File: config.mk
export PLATFORM = ihp-sg13g2
export DESIGN_NAME = pwm_reg_reader
export DESIGN_NICKNAME = d
export VERILOG_FILES = /design/src/rtl/pwm_reg_reader.sv
export SDC_FILE = /design/constraint.sdc
export NUM_CORES = 1
export LEC_CHECK = 0
export BUFFER_PORTS_ARGS = -buffer_cell sg13g2_buf_2
export CAP_MARGIN = 30
export CORE_MARGIN = 35
export CORE_UTILIZATION = 53
export DETAILED_ROUTE_END_ITERATION = 12
export PLACE_DENSITY = 0.94
export SYNTH_ARGS = -nofsm -noshare
export SYNTH_HDL_FRONTEND = slang
export SYNTH_SLANG_ARGS = --single-unit
File: constraint.sdc
create_clock -name i_Clk -period 2.7 [get_ports i_Clk]
set_input_delay 0.405 -clock i_Clk [delete_from_list [all_inputs] [get_ports i_Clk]]
set_output_delay 0.405 -clock i_Clk [all_outputs]
set_load 0.01 [all_outputs]
File: src/rtl/pwm_reg_reader.sv
// -----------------------------------------------------------------------------
// pwm_reg_reader
//
// SPI-side readback responder for the PWM configuration registers. It listens
// to the same receive byte stream as the register writer and follows the
// writer's command framing, so that the four payload bytes of a write are never
// decoded as commands. A read opcode (RD_OPCODE_BASE + index, index 1..6)
// snapshots the selected 32-bit register. The snapshot is then handed to the
// SPI slave's transmit path one byte per received byte, LSB first. The byte
// order matches the write framing, so "write N, read N" returns the same bytes.
//
// Ports
//   i_Clk          in   1   clock, single domain
//   i_Rst          in   1   synchronous, active-high reset
//   o_RX_DV        in   1   one-cycle pulse: o_RX_Byte is valid
//   o_RX_Byte      in   8   byte received on MOSI
//   counter_value  in  32   register index 1
//   prescaler      in  32   register index 2
//   duty_cycle_1   in  32   register index 3
//   duty_cycle_2   in  32   register index 4
//   duty_cycle_3   in  32   register index 5
//   enable_pwm     in   1   register index 6, read as {31'b0, enable_pwm}
//   i_TX_DV        out  1   one-cycle pulse: load i_TX_Byte for the next MISO byte
//   i_TX_Byte      out  8   registered byte for MISO; holds between pulses
//   o_Rd_Busy      out  1   high while a read frame is being returned
// -----------------------------------------------------------------------------
module pwm_reg_reader #(
    parameter logic [7:0] RD_OPCODE_BASE = 8'h80
) (
    input  logic        i_Clk,
    input  logic        i_Rst,
    input  logic        o_RX_DV,
    input  logic [7:0]  o_RX_Byte,
    input  logic [31:0] counter_value,
    input  logic [31:0] prescaler,
    input  logic [31:0] duty_cycle_1,
    input  logic [31:0] duty_cycle_2,
    input  logic [31:0] duty_cycle_3,
    input  logic        enable_pwm,
    output logic        i_TX_DV,
    output logic [7:0]  i_TX_Byte,
    output logic        o_Rd_Busy
);

    typedef enum logic [1:0] {
        IDLE = 2'd0,
        SKIP = 2'd1,
        SEND = 2'd2
    } state_t;

    state_t      state_q, state_d;
    logic [1:0]  cnt_q, cnt_d;
    logic [31:0] shadow_q, shadow_d;
    logic        tx_dv_q, tx_dv_d;
    logic [7:0]  tx_byte_q, tx_byte_d;

    // Read opcode decode: the offset from the base selects the register.
    logic [7:0]  rd_index;
    logic        rd_valid;
    logic [31:0] rd_value;

    assign rd_index = o_RX_Byte - RD_OPCODE_BASE;

    always_comb begin
        rd_valid = 1'b1;
        rd_value = 32'h0;
        case (rd_index)
            8'd1:    rd_value = counter_value;
            8'd2:    rd_value = prescaler;
            8'd3:    rd_value = duty_cycle_1;
            8'd4:    rd_value = duty_cycle_2;
            8'd5:    rd_value = duty_cycle_3;
            8'd6:    rd_value = {31'b0, enable_pwm};
            default: rd_valid = 1'b0;
        endcase
    end

    // NOTE: every signal driven here gets a default first, so no path can
    // leave one unassigned and infer a latch.
    always_comb begin
        state_d   = state_q;
        cnt_d     = cnt_q;
        shadow_d  = shadow_q;
        tx_dv_d   = 1'b0;
        tx_byte_d = tx_byte_q;

        if (o_RX_DV) begin
            unique case (state_q)
                IDLE: begin
                    if (o_RX_Byte >= 8'h01 && o_RX_Byte <= 8'h05) begin
                        // Write command: its four payload bytes belong to the writer.
                        state_d = SKIP;
                        cnt_d   = 2'd0;
                    end else if (o_RX_Byte == 8'h06 || o_RX_Byte == 8'h07) begin
                        // Single-byte enable/disable commands carry no payload.
                        state_d = IDLE;
                    end else if (rd_valid) begin
                        shadow_d  = rd_value;
                        state_d   = SEND;
                        cnt_d     = 2'd1;
                        tx_dv_d   = 1'b1;
                        tx_byte_d = rd_value[7:0];
                    end
                end

                SKIP: begin
                    if (cnt_q == 2'd3) begin
                        state_d = IDLE;
                        cnt_d   = 2'd0;
                    end else begin
                        cnt_d = cnt_q + 2'd1;
                    end
                end

                SEND: begin
                    tx_dv_d = 1'b1;
                    // cnt wraps 3 -> 0 after the MSB; 0 marks the trailing filler byte.
                    case (cnt_q)
                        2'd1:    tx_byte_d = shadow_q[15:8];
                        2'd2:    tx_byte_d = shadow_q[23:16];
                        2'd3:    tx_byte_d = shadow_q[31:24];
                        default: tx_byte_d = 8'h00;
                    endcase
                    if (cnt_q == 2'd0) begin
                        state_d = IDLE;
                    end else begin
                        cnt_d = cnt_q + 2'd1;
                    end
                end

                default: begin
                    state_d = IDLE;
                    cnt_d   = 2'd0;
                end
            endcase
        end
    end

    // NOTE: sequential state uses non-blocking assignments so every register
    // samples the pre-edge values, independent of statement order.
    always_ff @(posedge i_Clk) begin
        if (i_Rst) begin
            state_q   <= IDLE;
            cnt_q     <= 2'd0;
            shadow_q  <= 32'h0;
            tx_dv_q   <= 1'b0;
            tx_byte_q <= 8'h00;
        end else begin
            state_q   <= state_d;
            cnt_q     <= cnt_d;
            shadow_q  <= shadow_d;
            tx_dv_q   <= tx_dv_d;
            tx_byte_q <= tx_byte_d;
        end
    end

    assign i_TX_DV   = tx_dv_q;
    assign i_TX_Byte = tx_byte_q;
    assign o_Rd_Busy = (state_q == SEND);

endmodule

==> PnR_summary.wiki <==
{| class="wikitable"
! Metric !! Value
|-
| Placed wire-length estimate after detailed placement || 19.2 mm
|-
| Layout cell share with drive strength beyond 1 || 29.4%
|-
| Count of inserted antenna diode cells || 0
|-
| Signal arrival time at the worst endpoint || 1.76 ns
|-
| Detail-routed net length per standard cell || 32.9 um
|-
| # placed instances || 651
|-
| Post-Syn Area per Cell || 13.6 sq um
|-
| Clock latency at the later pin of the worst-skew pair || 0.22 ns
|-
| RSZ-0062 raised after global routing || no
|-
| Period utilisation layout || 62.4%
|-
| Min Clock Period, post-route || 1.68 ns
|-
| Max-slew violation count || 0
|-
| Crit path max-delay cell type || sg13g2_nor4_2
|-
| Cell repeated most along the worst path || sg13g2_buf_1
|-
| Vias in the first global route || 4164
|-
| Pin count of the biggest net entering global routing || 9
|-
| Switching part of the total || 19.7%
|-
| Final RePlAce weighted congestion || 0.633
|-
| Die Ht || 175 um
|-
| First-pass GRT wire length || 31.1 mm
|-
| Die area || 0.0307 sq mm
|-
| Total routing usage reported by global routing || 9.18%
|-
| Final hold slack || 0.298 ns
|-
| Required time of the critical path || 2.78 ns
|-
| Final Util || 73.2%
|-
| Yosys cell types || 31
|-
| Synth warnings || 1
|-
| Sequential share of the synthesized area || 30.9%
|-
| Psw || 244 uW
|-
| Clock tree from TritonCTS || done
|-
| GR Overflow Total || 0
|-
| Sequential cell fraction of total power || 60.2%
|-
| Clock root buffer || sg13g2_buf_4
|-
| CTS H-Tree Depth || 3
|-
| Cell-internal power || 997 uW
|-
| Max-slew headroom at the worst pin || 77.0%
|-
| Pwr dens || 158 mW/mm^2
|-
| Category of the worst setup path launch point || input port
|-
| Netlist Area Pre-Place || 0.00587 sq mm
|-
| CTS Hold Bufs || 0
|-
| Number of flip-flops and latches in the synthesized netlist || 37
|-
| Cell family with the largest share of critical-path delay || simple AND/OR/NAND/NOR gates
|-
| Sum of negative setup slack || 0 ns
|-
| Crit Path Max Fanout || 8
|-
| Gate count of the mapped netlist || 431
|-
| Nets || 834
|-
| Routed wire length || 21.8 mm
|-
| Number of max-fanout violations in the final report || 0
|-
| Clock skew || 0.00547 ns
|-
| Clock transition at path regs || 0.04 ns
|-
| Maximum root-to-sink buffer count || 2
|-
| Number of vias after detailed routing || 4222
|-
| Post-CTS setup buffer count || 0
|-
| Bufs and invs on worst path || 3
|-
| Number of hold violations in the final report || 0
|-
| Path class of the lowest-slack min-delay path || reg -> reg
|-
| Cell row count || 27
|-
| # clock sinks || 37
|-
| CP Cell Sequence || buf_2 > nor4_2 > and4_1 > nand2_1 > buf_1 > buf_1 > a221oi_1
|-
| Run status || complete, no violations
|-
| Number of CTS-inserted buffers || 9
|-
| Slew of the pin with the lowest slew margin || 0.576 ns
|-
| Worst Path Class, Setup || in -> reg
|-
| Highest clock rate || 594 MHz
|-
| Peak VDD IR || 2530 uV
|-
| Final Non-Filler Cells || 663
|-
| CP Capture Type || register
|-
| Iteration-0 DRC Markers || 375
|-
| Part of the total power dissipated in the clock network || 20.0%
|-
| Area Growth Syn to Fin || 33.8%
|-
| Antenna violations before repair || 0
|-
| Quantity of I/O buffers inserted on ports || 181
|-
| Detailed-route DRC error count || 0
|-
| Combinational group share of total power || 19.8%
|-
| Remaining number of nets flagged by the antenna check after routing || 0
|-
| Count of max-cap constraint violations || 0
|-
| Vias per std cell || 6.37
|-
| Leakage component of the power || 0.224 uW
|-
| Placeable core region || 0.0107 sq mm
|-
| Die boundary width || 175 um
|-
| Gates resized, CTS repair || 0
|-
| I/O Pins || 182
|-
| Detailed Routing Iterations Pass 1 || 5
|-
| Starting Density || 54.7%
|-
| Tap cells || 0
|-
| CP max stage delay || 0.31 ns
|-
| Final setup violation count || 0
|}
-- placed cells by master, fill, tap and decap left out --
cell	instances
sg13g2_nor2b_1	8
sg13g2_a21oi_1	32
sg13g2_buf_4	9
sg13g2_nor3_1	10
sg13g2_o21ai_1	24
sg13g2_nor4_2	1
sg13g2_a21o_1	3
sg13g2_inv_1	27
sg13g2_a221oi_1	39
sg13g2_or2_1	9
sg13g2_or3_1	2
sg13g2_nor2_1	26
sg13g2_tiehi	37
sg13g2_inv_2	1
sg13g2_and2_1	8
sg13g2_mux2_1	37
sg13g2_a21oi_2	1
sg13g2_nand2_2	1
sg13g2_nand3_1	16
sg13g2_dfrbpq_1	37
sg13g2_buf_1	47
sg13g2_and4_1	1
sg13g2_nand2_1	44
sg13g2_nand2b_1	12
sg13g2_buf_2	181
sg13g2_nand4_1	3
sg13g2_nor3_2	1
sg13g2_nand3b_1	5
sg13g2_nor4_1	2
sg13g2_a22oi_1	39
-- tightest hold or removal path, cell delays in order (launching register included) --
cell,delay [ns]
sg13g2_dfrbpq_1,0.18
sg13g2_nand2_1,0.04
sg13g2_a21oi_1,0.05
-- sequential cells by signal, indices dropped and copies added, names as in the netlist --
| name | cells |
|---|---|
| i_TX_Byte | 8 |
| state_q | 2 |
| cnt_q | 2 |
| i_TX_DV | 1 |
| shadow_q | 24 |
-- layout make-up --
cell class / instances / area, sq um
multi-input combinational: 324 / 3510
fill: 522 / 2870
timing repair buffer: 228 / 1980
sequential: 37 / 1810
tie: 37 / 269
inverter: 25 / 138
clock buffer: 9 / 131
clock inverter: 3 / 16.3
-- kinds of logic after synthesis --
kind of cell	after synthesis	synth area share (%)
simple gates	149	21.9
buf+inv	69	9.27
mux	37	11.4
other cells	1	0.124
flops	37	30.9
compound gates	138	26.4
-- Yosys cell counts --
cell type        number  area (sq um)
sg13g2_a21o_1         3          38.1
sg13g2_a21oi_1       32           290
sg13g2_a21oi_2        1          14.5
sg13g2_a221oi_1      39           566
sg13g2_a22oi_1       39           423
sg13g2_and2_1         8          72.6
sg13g2_and4_1         1          14.5
sg13g2_buf_1         32           232
sg13g2_buf_2          5          45.4
sg13g2_buf_4          4          58.1
sg13g2_buf_8          3          70.8
sg13g2_dfrbpq_1      37          1810
sg13g2_inv_1         24           131
sg13g2_inv_2          1          7.26
sg13g2_mux2_1        37           671
sg13g2_nand2_1       44           319
sg13g2_nand2_2        1          10.9
sg13g2_nand2b_1      12           109
sg13g2_nand3_1       16           145
sg13g2_nand3b_1       5          63.5
sg13g2_nand4_1        3          32.7
sg13g2_nor2_1        26           189
sg13g2_nor2b_1        8          72.6
sg13g2_nor3_1        10          90.7
sg13g2_nor3_2         1          16.3
sg13g2_nor4_1         2          21.8
sg13g2_nor4_2         1          21.8
sg13g2_o21ai_1       24           218
sg13g2_or2_1          9          81.6
sg13g2_or3_1          2          25.4
sg13g2_tiehi          1          7.26
-- stage by stage --
step | instance area [sq um] | setup WS, ns | power (uW)
6_report | 7860 | 1.02 | 1240
5_1_grt | 7860 | 0.925 | 1290
3_3_place_gp | 7710 | 0.943 | 986
4_1_cts | 7860 | 1.05 | 1240
3_5_place_dp | 7710 | 0.824 | 995
2_1_floorplan | 6130 | 1.23 | 879
-- power by group through the flow --
| stage | Combinational (uW) | Sequential, uW | Clock, uW |
|---|---|---|---|
| after global routing | 263 | 747 | 278 |
| after detailed placement | 238 | 757 | 0 |
| after CTS | 239 | 748 | 254 |
| final | 245 | 748 | 248 |
| after floorplan | 122 | 756 | 0 |
| after global placement | 230 | 757 | 0 |
-- metal layers --
metal   wire length, um  global-route usage [%]  up-vias
Metal3             9590                    14.5      251
Metal5                0                       0        -
Metal2            11000                    23.0     1938
Metal1                -                       -     2033
Metal4             1290                   0.127        0
-- final timing paths --
| check | start | endpoint | slack, ns | cells past startpoint |
|---|---|---|---|---|
| hold / removal | shadow_q[28] | shadow_q[28] | 0.30 | 2 |
| hold reg to reg | shadow_q[28] | shadow_q[28] | 0.30 | 2 |
| setup / recovery | o_RX_Byte[5] | shadow_q[29] | 1.02 | 7 |
| setup reg to reg | state_q[0] | shadow_q[29] | 1.22 | 7 |
Note: power is estimated with default switching activity, not from simulation.
